[src/rtl/dbg_pkg.sv]
// Shared definitions for the per-hart debug controller.
// Contents: FSM state type, halt-cause codes, debug CSR addresses,
// abstract register-number windows, dcsr reset value and a dcsr
// packing helper.
package dbg_pkg;

  typedef enum logic [1:0] {
    ST_RUNNING,
    ST_DRAIN,
    ST_HALTED,
    ST_RESUME
  } dbg_state_t;

  localparam logic [2:0] CAUSE_NONE      = 3'd0;
  localparam logic [2:0] CAUSE_EBREAK    = 3'd1;
  localparam logic [2:0] CAUSE_TRIG      = 3'd2;
  localparam logic [2:0] CAUSE_HALTREQ   = 3'd3;
  localparam logic [2:0] CAUSE_STEP      = 3'd4;
  localparam logic [2:0] CAUSE_RESETHALT = 3'd5;

  localparam logic [15:0] CSR_DCSR    = 16'h07B0;
  localparam logic [15:0] CSR_DPC     = 16'h07B1;
  localparam logic [15:0] CSR_TSELECT = 16'h07A0;
  localparam logic [15:0] CSR_TDATA1  = 16'h07A1;
  localparam logic [15:0] CSR_TDATA2  = 16'h07A2;

  // Register-number windows (upper 11 bits) for GPR / FPR reads
  localparam logic [10:0] AR_GPR_WIN = 11'h080;  // 0x1000-0x101F
  localparam logic [10:0] AR_FPR_WIN = 11'h081;  // 0x1020-0x103F

  localparam logic [31:0] DCSR_RST    = 32'h4000_0003;
  localparam logic [3:0]  TDATA1_TYPE = 4'd2;

  function automatic logic [31:0] dcsr_pack(input logic       ebreakm,
                                            input logic [2:0] cause,
                                            input logic       step);
    return DCSR_RST | {16'b0, ebreakm, 6'b0, cause, 3'b0, step, 2'b0};
  endfunction

endpackage

[src/rtl/dbg_trig_bank.sv]
// Bank of NUM_TRIG PC-match breakpoints.
// Ports:
//   clk, reset_n       clock, synchronous active-low reset
//   i_we_tdata1/2      write strobes for the selected trigger
//   i_tsel             selected trigger index
//   i_wdata            write data (tdata1 keeps only bit 2)
//   i_mem_valid/pc     MEM-stage instruction
//   o_tdata1_en        enable bit of the selected trigger
//   o_tdata2           match address of the selected trigger
//   o_match            any enabled trigger matches the MEM PC
module dbg_trig_bank #(
  parameter int XLEN     = 32,
  parameter int NUM_TRIG = 2,
  parameter int TSEL_W   = 1
) (
  input  logic              clk,
  input  logic              reset_n,
  input  logic              i_we_tdata1,
  input  logic              i_we_tdata2,
  input  logic [TSEL_W-1:0] i_tsel,
  input  logic [31:0]       i_wdata,
  input  logic              i_mem_valid,
  input  logic [XLEN-1:0]   i_mem_pc,
  output logic              o_tdata1_en,
  output logic [XLEN-1:0]   o_tdata2,
  output logic              o_match
);

  logic            r_en [NUM_TRIG];
  logic [XLEN-1:0] r_t2 [NUM_TRIG];
  logic            w_hit;

  always_ff @(posedge clk) begin
    if (!reset_n) begin
      for (int unsigned i = 0; i < NUM_TRIG; i++) begin
        r_en[i] <= 1'b0;
        r_t2[i] <= '0;
      end
    end else begin
      if (i_we_tdata1) r_en[i_tsel] <= i_wdata[2];
      if (i_we_tdata2) r_t2[i_tsel] <= XLEN'(i_wdata);
    end
  end

  always_comb begin
    w_hit = 1'b0;
    for (int unsigned i = 0; i < NUM_TRIG; i++) begin
      if (r_en[i] && (r_t2[i] == i_mem_pc)) w_hit = 1'b1;
    end
  end

  assign o_match     = i_mem_valid & w_hit;
  assign o_tdata1_en = r_en[i_tsel];
  assign o_tdata2    = r_t2[i_tsel];

endmodule

[src/rtl/dbg_hart_ctrl.sv]
// Per-hart debug controller: halt/resume/single-step sequencing with
// pipeline drain, PC-match triggers, debug CSRs and a registered
// abstract-register access port.
// Ports:
//   clk, reset_n                 clock, synchronous active-low reset
//   dbg_haltreq/resumereq        level requests from the debug module
//   core_resumeack, dbg_ret      one-cycle pulses in RESUME
//   core_running/halted          FSM state flags
//   debug_on                     stop fetch / drain
//   dpc_o, dcsr_o                current dpc / dcsr
//   empty_core                   pipeline empty
//   mem_valid/pc, ebreak_inst_mem  MEM-stage instruction
//   trig_flush                   kill MEM instruction
//   inst_valid_wb, cinst_pc, branch_wb, pc_jump_wb  retirement info
//   dbg_ar_*                     abstract access port
//   dbg_gpr_rdata(_f)            GPR / FPR read data
module dbg_hart_ctrl
  import dbg_pkg::*;
#(
  parameter int XLEN          = 32,
  parameter int NUM_TRIG      = 2,
  parameter bit HALT_ON_RESET = 1'b0
) (
  input  logic            clk,
  input  logic            reset_n,
  input  logic            dbg_haltreq,
  input  logic            dbg_resumereq,
  output logic            core_resumeack,
  output logic            core_running,
  output logic            core_halted,
  output logic            debug_on,
  output logic            dbg_ret,
  output logic [XLEN-1:0] dpc_o,
  output logic [31:0]     dcsr_o,
  input  logic            empty_core,
  input  logic            mem_valid,
  input  logic [XLEN-1:0] mem_pc,
  input  logic            ebreak_inst_mem,
  output logic            trig_flush,
  input  logic            inst_valid_wb,
  input  logic [XLEN-1:0] cinst_pc,
  input  logic            branch_wb,
  input  logic [XLEN-1:0] pc_jump_wb,
  input  logic            dbg_ar_en,
  input  logic            dbg_ar_wr,
  input  logic [15:0]     dbg_ar_ad,
  input  logic [31:0]     dbg_ar_do,
  input  logic [31:0]     dbg_gpr_rdata,
  input  logic [31:0]     dbg_gpr_rdata_f,
  output logic [31:0]     dbg_ar_di,
  output logic            dbg_ar_done
);

  localparam int TSEL_W = (NUM_TRIG > 1) ? $clog2(NUM_TRIG) : 1;

  dbg_state_t      r_state;
  logic [2:0]      r_cause;
  logic            r_ebreakm;
  logic            r_step;
  logic [XLEN-1:0] r_dpc;
  logic [XLEN-1:0] r_next_pc;
  logic [TSEL_W-1:0] r_tsel;
  logic            r_step_pending;
  logic            r_resume_armed;
  logic            r_ar_done;
  logic [31:0]     r_ar_di;

  logic            w_trig_hit;
  logic            w_ebrk;
  logic            w_step;
  logic [2:0]      w_cause;
  logic            w_halt;
  logic            w_wr_ok;
  logic            w_we_t1;
  logic            w_we_t2;
  logic            w_t1_en;
  logic [XLEN-1:0] w_t2;
  logic [31:0]     w_rdata;

  assign w_wr_ok = dbg_ar_en & dbg_ar_wr & (r_state == ST_HALTED);
  assign w_we_t1 = w_wr_ok & (dbg_ar_ad == CSR_TDATA1);
  assign w_we_t2 = w_wr_ok & (dbg_ar_ad == CSR_TDATA2);

  dbg_trig_bank #(
    .XLEN    (XLEN),
    .NUM_TRIG(NUM_TRIG),
    .TSEL_W  (TSEL_W)
  ) u_trig (
    .clk        (clk),
    .reset_n    (reset_n),
    .i_we_tdata1(w_we_t1),
    .i_we_tdata2(w_we_t2),
    .i_tsel     (r_tsel),
    .i_wdata    (dbg_ar_do),
    .i_mem_valid(mem_valid),
    .i_mem_pc   (mem_pc),
    .o_tdata1_en(w_t1_en),
    .o_tdata2   (w_t2),
    .o_match    (w_trig_hit)
  );

  // Halt source arbitration: trigger > ebreak > haltreq > step
  always_comb begin
    w_ebrk  = mem_valid & ebreak_inst_mem & r_ebreakm;
    w_step  = r_step_pending & inst_valid_wb;
    w_cause = CAUSE_NONE;
    if (w_trig_hit)       w_cause = CAUSE_TRIG;
    else if (w_ebrk)      w_cause = CAUSE_EBREAK;
    else if (dbg_haltreq) w_cause = CAUSE_HALTREQ;
    else if (w_step)      w_cause = CAUSE_STEP;
    w_halt = (r_state == ST_RUNNING) && (w_cause != CAUSE_NONE);
  end

  assign trig_flush = w_halt & (w_trig_hit | w_ebrk);

  always_ff @(posedge clk) begin
    if (!reset_n) begin
      r_state        <= HALT_ON_RESET ? ST_DRAIN : ST_RUNNING;
      r_cause        <= HALT_ON_RESET ? CAUSE_RESETHALT : CAUSE_NONE;
      r_ebreakm      <= 1'b0;
      r_step         <= 1'b0;
      r_dpc          <= '0;
      r_next_pc      <= '0;
      r_tsel         <= '0;
      r_step_pending <= 1'b0;
      r_resume_armed <= 1'b1;
    end else begin
      if (inst_valid_wb)
        r_next_pc <= branch_wb ? pc_jump_wb : cinst_pc + XLEN'(4);
      if (!dbg_resumereq) r_resume_armed <= 1'b1;

      case (r_state)
        ST_RUNNING: begin
          if (w_halt) begin
            r_state        <= ST_DRAIN;
            r_cause        <= w_cause;
            r_step_pending <= 1'b0;
            r_dpc          <= (w_trig_hit | w_ebrk) ? mem_pc : r_next_pc;
          end
        end
        ST_DRAIN: begin
          if (empty_core) begin
            r_state <= ST_HALTED;
            // Asynchronous causes take the PC after the last retirement
            if (r_cause != CAUSE_TRIG && r_cause != CAUSE_EBREAK)
              r_dpc <= r_next_pc;
          end
        end
        ST_HALTED: begin
          if (dbg_resumereq && r_resume_armed) begin
            r_state        <= ST_RESUME;
            r_resume_armed <= 1'b0;
          end
        end
        ST_RESUME: begin
          r_state        <= ST_RUNNING;
          r_next_pc      <= r_dpc;
          r_step_pending <= r_step;
        end
        default: r_state <= ST_RUNNING;
      endcase

      if (w_wr_ok) begin
        case (dbg_ar_ad)
          CSR_DCSR: begin
            r_ebreakm <= dbg_ar_do[15];
            r_step    <= dbg_ar_do[2];
          end
          CSR_DPC: r_dpc <= XLEN'(dbg_ar_do) & ~XLEN'(3);
          CSR_TSELECT: begin
            if (dbg_ar_do >= 32'(NUM_TRIG)) r_tsel <= TSEL_W'(NUM_TRIG - 1);
            else                            r_tsel <= dbg_ar_do[TSEL_W-1:0];
          end
          default: ;
        endcase
      end
    end
  end

  always_comb begin
    w_rdata = '0;
    case (dbg_ar_ad)
      CSR_DCSR:    w_rdata = dcsr_o;
      CSR_DPC:     w_rdata = 32'(r_dpc);
      CSR_TSELECT: w_rdata = 32'(r_tsel);
      CSR_TDATA1:  w_rdata = {TDATA1_TYPE, 25'b0, w_t1_en, 2'b0};
      CSR_TDATA2:  w_rdata = 32'(w_t2);
      default: begin
        if (dbg_ar_ad[15:5] == AR_GPR_WIN)      w_rdata = dbg_gpr_rdata;
        else if (dbg_ar_ad[15:5] == AR_FPR_WIN) w_rdata = dbg_gpr_rdata_f;
      end
    endcase
  end

  always_ff @(posedge clk) begin
    if (!reset_n) begin
      r_ar_done <= 1'b0;
      r_ar_di   <= '0;
    end else begin
      r_ar_done <= dbg_ar_en;
      if (dbg_ar_en) r_ar_di <= w_rdata;
    end
  end

  assign dcsr_o         = dcsr_pack(r_ebreakm, r_cause, r_step);
  assign dpc_o          = r_dpc;
  assign core_running   = (r_state == ST_RUNNING);
  assign core_halted    = (r_state == ST_HALTED);
  assign debug_on       = (r_state == ST_DRAIN) || (r_state == ST_HALTED);
  assign dbg_ret        = (r_state == ST_RESUME);
  assign core_resumeack = (r_state == ST_RESUME);
  assign dbg_ar_done    = r_ar_done;
  assign dbg_ar_di      = r_ar_di;

endmodule

[config.mk]
export PLATFORM = asap7
export DESIGN_NAME = dbg_hart_ctrl
export DESIGN_NICKNAME = d
export VERILOG_FILES = /design/src/rtl/dbg_pkg.sv /design/src/rtl/dbg_trig_bank.sv /design/src/rtl/dbg_hart_ctrl.sv
export SDC_FILE = /design/constraint.sdc
export NUM_CORES = 1
export LEC_CHECK = 0
export BUFFER_PORTS_ARGS = -buffer_cell BUFx4_ASAP7_75t_R
export CAP_MARGIN = 20
export CORE_ASPECT_RATIO = 1.5
export CORE_UTILIZATION = 35
export CORNER = TC
export CTS_BUF_LIST = BUFx4_ASAP7_75t_R
export DETAILED_ROUTE_END_ITERATION = 12
export GPL_TIMING_DRIVEN = 0
export PLACE_DENSITY_LB_ADDON = 0.08
export RECOVER_POWER = 50
export SLEW_MARGIN = 20
export SYNTH_ARGS = -nofsm -noshare
export SYNTH_HDL_FRONTEND = slang
export SYNTH_SLANG_ARGS = --single-unit
[constraint.sdc]
# times in ps, capacitances in fF
create_clock -name clk -period 1075 [get_ports clk]
set_input_delay 215 -clock clk [delete_from_list [all_inputs] [get_ports clk]]
set_output_delay 215 -clock clk [all_outputs]
set_load 10 [all_outputs]
### After elaboration in Yosys (flattened, before gate mapping)

Memories as Yosys holds them, arrays and structs flattened. A register that Yosys moved wholly into a read port is not among the register bits.
Cells that the tools add are included.
W data, S select, Z words.

* multiplexer cells: 46
* equal/unequal tests: 17
* bitwise gates (word level): 10
* reductions and logical operators: 17
* magnitude comparators: 1
* add/subtract/negate cells: 1

Operators with widths (count)
* $mux W32: 12
* $pmux W32 S5: 1
* $eq A16 B11 Y1 const B: 5
* $eq A32 B32 Y1: 2
* $pmux W32 S2: 1
* $add A32 B3 Y32 const B: 1
* $ge A32 B2 Y1 const B: 1
* $reduce_or A32 Y1: 1
* $mux W1: 23
* $eq A11 B8 Y1 const B: 2
* $mux W3: 4
* $and A1 B1 Y1: 9
* $pmux W2 S4: 1
* $reduce_and A2 Y1: 4
* $mux W2: 3
* $logic_and A1 B1 Y1: 5
* $eq A2 B2 Y1 const B: 2
* $ne A2 B1 Y1 const B: 2
* $reduce_bool A2 Y1: 2
* $ne A3 B1 Y1 const B: 1
* $ne A3 B2 Y1 const B: 1
* $reduce_and A3 Y1: 1
* $reduce_bool A3 Y1: 1
* $eq A2 B1 Y1 const B: 1
* other kinds (6): 6

* output and inout bits: 103
* register bits: 107
* input port bits: 219
* memories: 2
* RAM bits: 66
* logic and storage cells: 105

Memory list
* u_trig.r_t2: depth 2, bits a word 32, read ports 3, clocked after Yosys merged registers in 1, write ports 2, RTL line dbg_trig_bank.sv:30 `logic [XLEN-1:0] r_t2 [NUM_TRIG];`
* u_trig.r_en: depth 2, bits a word 1, read ports 3, clocked after Yosys merged registers in 1, write ports 2, RTL line dbg_trig_bank.sv:29 `logic r_en [NUM_TRIG];`

### Logic depth before layout (Yosys ltp)

An unclocked memory read counts as a cell.

* word-level depth: 13
* gate-level depth with buffers: 11
* mapped depth without buffers: 8

### Modules after synthesis

From an unflattened synthesis, not the netlist that was laid out.

* cell total of the unflattened synthesis: 1530
* area, all modules: 179.115 um2

Modules (own cells, without submodules)
* dbg_hart_ctrl: times used 1, area an instance 124.105 um2, cells an instance 1069
* dbg_trig_bank: times used 1, area an instance 55.010 um2, cells an instance 461

### Least setup slack after synthesis

OpenSTA, ideal clock, no wires.

* path kind: input-to-output
* start point: input mem_pc[13]
* end point: output trig_flush
* buffers on the path: 1
* required time: 860.0 ps
* setup slack: 362.5 ps
* cell stages on the path: 7
* data arrival time: 497.5 ps
* cells stage by stage: XOR2x2 -> AND4x1 -> AND4x1 -> AND5x1 -> AO211x2 -> BUFx2 -> AND3x1

* longest elaborated chain between the ends: 9

Ends and longest elaborated chain
* from (decl): RTL line dbg_hart_ctrl.sv:37 `input logic [XLEN-1:0] mem_pc,`
* $eq A32 B32 Y1: RTL line dbg_trig_bank.sv:48 `if (r_en[i] && (r_t2[i] == i_mem_pc)) w_hit = 1'b1;`
* $logic_and A1 B1 Y1: RTL line dbg_trig_bank.sv:48
* $mux W1: RTL line dbg_trig_bank.sv:48
* $mux W1 (*): RTL line dbg_trig_bank.sv:48
* $and A1 B1 Y1 (*): RTL line dbg_trig_bank.sv:52 `assign o_match = i_mem_valid & w_hit;`
* $mux W3: RTL line dbg_hart_ctrl.sv:107 `if (w_trig_hit) w_cause = CAUSE_TRIG;`
* $reduce_bool A3 Y1: RTL line dbg_hart_ctrl.sv:111 `w_halt = (r_state == ST_RUNNING) && (w_cause != CAUSE_NONE);`
* $logic_and A1 B1 Y1: RTL line dbg_hart_ctrl.sv:111
* $and A1 B1 Y1 (*): RTL line dbg_hart_ctrl.sv:114 `assign trig_flush = w_halt & (w_trig_hit | w_ebrk);`
* to (decl): RTL line dbg_hart_ctrl.sv:39 `output logic trig_flush,`

Every way passes the cells marked *; elsewhere a longest branch is shown, timed or not.

### Worst setup path after layout

* start point: input mem_pc[6]
* end point: output trig_flush

The elaborated chain is that of the path after synthesis.

==> impl_metrics.yaml <==
setup_path:
  crit_required_ps: 860
  cpPeakStageDelay_ps: 62
  critPathKind: "input pin to primary output"
  path_buf_inv: 3
  slowest_stage: "AND5x1"
  end_kind: "primary output"
  path_cells: "BUFx4 > XOR2x2 > AND4x1 > AND4x1 > AND5x1 > AO211x2 > BUFx2 > AND3x1 > BUFx4"
  crit_family: "simple AND/OR/NAND/NOR gates"
  crit_arrival_ps: 585
  cp-start-kind: "input pin"
  critPathMaxFanout: 10
route:
  drc: 0
  num_vias: 15300
  top_layer_used: "M5"
  m2_length_mm: 2.36
  wl_per_cell_um: 3.17
  postRouteAntennaNets: 0
  drt_wl_total_mm: 6.48
  route.m3.wl_mm: 3.26
  first_iter_violations: 288
  drt-pass1-iter-count: 5
  dr_wl_m4_um: 599
  vias_per_cell: 7.51
die:
  die_h_um: 29.3
  fp.dieW_um: 20.2
  num_rows: 100
  dieArea_sq_um: 590
  num_io_pins: 322
  core-area_sq_um: 490
  start_util: 0.354
pwr:
  power.leakage_nw: 206
  power_density_nw_per_um2: 2180
  ir_worst_vdd_v: 0.000689
placement:
  dp_hpwl_mm: 5.49
  post-place-ws_ps: 282
  gp_congestion: 0.651
  port_buffers: 292
sta:
  timing.fmax_mhz: 1250
  tightest_slew_ps: 85.7
  report.final.hold_viol_count: 0
  maxSlewViolCount: 0
  fin_setup_tns_ps: 0
  fin_crit_sh: 0.744
  slew_headroom: 0.732
  fin_skew_ps: 7.65
  fin_ws_ps: 275
  rsz0062_at_grt: "false"
  finalSetupViolations: 0
  fin_crit_ps: 800
synthesis:
  synth_ff_type: "DFFHQNx1"
  synthCells: 1495
  ys_ff_latch: 174
  yosysUniqueCellTypes: 41
  async_reset_ff_frac: 0
  synth_area_sq_um: 173
  synth_seq_area_share: 0.293
  avgSynthCellArea_sq_um: 0.116
  yosysWarnings: 1
clocking:
  cts_hold_buf: 0
  cts_tree: "done"
  clock_sink_count: 174
  cts_buffers: 17
  htreeDepth: 4
  cts_setup_buffers: 0
  cts_buffer_depth: 2
  clkSlewWorstSetupHoldPaths_ps: 31
  clk_latency_ps: 84
  post_cts_resized: 0
  cts-root-buf: "BUFx4"
worst_hold_path:
  hold_class: "flip-flop to flip-flop"
cells_and_area:
  area_delta_synth_final_pct: 21.4
  diodes: 0
  finalNetCount: 2050
  drive_above_1_share: 0.467
outcome:
  status: "completed"
global_routing:
  grt_max_degree: 17
  first_global_vias: 13900
  grt_pass1_wl_mm: 9.07
  overflow: 0
  track_usage: 0.130
flow_run:
  max_cap_viol_count: 0
## final timing paths
check	to	slack [ps]	from	depth (start not counted)
min	r_step_pending	65	r_step_pending	2
max reg2reg	dpc_o[25]	641	u_trig.r_t2[0][13]	9
min reg2reg	r_step_pending	65	r_step_pending	2
max	trig_flush	275	mem_pc[6]	9
## layout make-up
cell class	instances	area, sq um
repair buffers	292	27.8
flip-flops and latches	174	50.7
fillers	2717	279
well taps	200	5.83
tie cells	27	1.18
plain buffers	133	10.0
inverters	169	7.39
clock inverters	8	0.569
clock buffers	22	2.25
multi-input cells	1017	105
## per-layer routing
layer | vias to the layer above | GRT usage
M7 | - | 0
M6 | 0 | 0
M4 | 159 | 0.0352
M1 | 5819 | -
M5 | 0 | 0.0381
M2 | 8325 | 0.275
M3 | 1040 | 0.281
## cell usage in the layout, fill, tap and decap left out, drive strengths merged, types with 44 or more instances in the layout
cell    count
NOR2       54
OR3        44
BUF       447
OA211      98
OAI21      82
AO21      159
INV       177
NAND2      85
DFFHQN    174
AND2       84
OA21      152
AND3       88
## registers in the layout, summed over array words and instances, names as in the netlist, named ones only
name and flops:
r_step_pending 1, u_trig.r_t2 64, r_tsel 1, r_state 2, u_trig.r_en 2, r_step 1
r_ebreakm 1, dpc_o 32, r_resume_armed 1, dbg_ar_done 1, r_cause 3, r_next_pc 32
dbg_ar_di 32
## through the flow
step                area, sq um  std cells  power, mW  utilization  hold slack (ps)
floorplan                   175       1520      0.310            -             62.9
global placement            210       2012      0.362        0.429             65.3
detailed placement          210       2012      0.362        0.429             65.8
CTS                         213       2042      0.463        0.435             65.8
global route                211       2042      0.471        0.430             67.1
finish                      211       2042      0.460        0.430             64.9
## cells in the mapped netlist, types with 9 or more instances
| library cell | instances | share of area |
|---|---|---|
| AO21x1 | 157 | 0.079 |
| XNOR2x2 | 12 | 0.011 |
| NAND2x1 | 85 | 0.043 |
| OAI22x1 | 9 | 0.0076 |
| AND3x1 | 88 | 0.044 |
| OR4x1 | 15 | 0.0088 |
| AND4x1 | 14 | 0.0082 |
| AND2x2 | 84 | 0.042 |
| INVx1 | 169 | 0.043 |
| AOI21x1 | 14 | 0.0094 |
| OA21x2 | 152 | 0.089 |
| OA211x2 | 98 | 0.066 |
| BUFx2 | 124 | 0.052 |
| NOR2x1 | 54 | 0.027 |
| OAI21x1 | 82 | 0.055 |
| XOR2x2 | 32 | 0.030 |
| AO22x1 | 10 | 0.0076 |
| OR5x1 | 9 | 0.0061 |
| DFFHQNx1 | 174 | 0.29 |
| OR3x1 | 44 | 0.022 |
## worst reg2reg max path, delay by kind of cell (launching register included)
kind | cells | stage delay (ps)
AO/OA/AOI/OAI | 2 | 76
XOR/XNOR | 1 | 41
buffers and inverters | 1 | 41
flip-flops | 1 | 66
AND/OR/NAND/NOR | 5 | 199
## power by group
part,internal (mW),total (mW),switching (mW)
combinational,0.0617,0.140,0.0783
clock,0.0391,0.108,0.0693
sequential,0.201,0.211,0.0101
## kinds of logic (layout without fill, tap and decap cells)
group           Yosys count  after routing  share of synthesized area
xor+xnor                 44             44                     0.0407
flops                   174            174                      0.293
other cells               2             27                   0.000504
buf+inv                 302            624                      0.101
compound gates          560            560                      0.348
simple gates            413            413                      0.217
No activity file was read; power rests on OpenSTA's default activity.
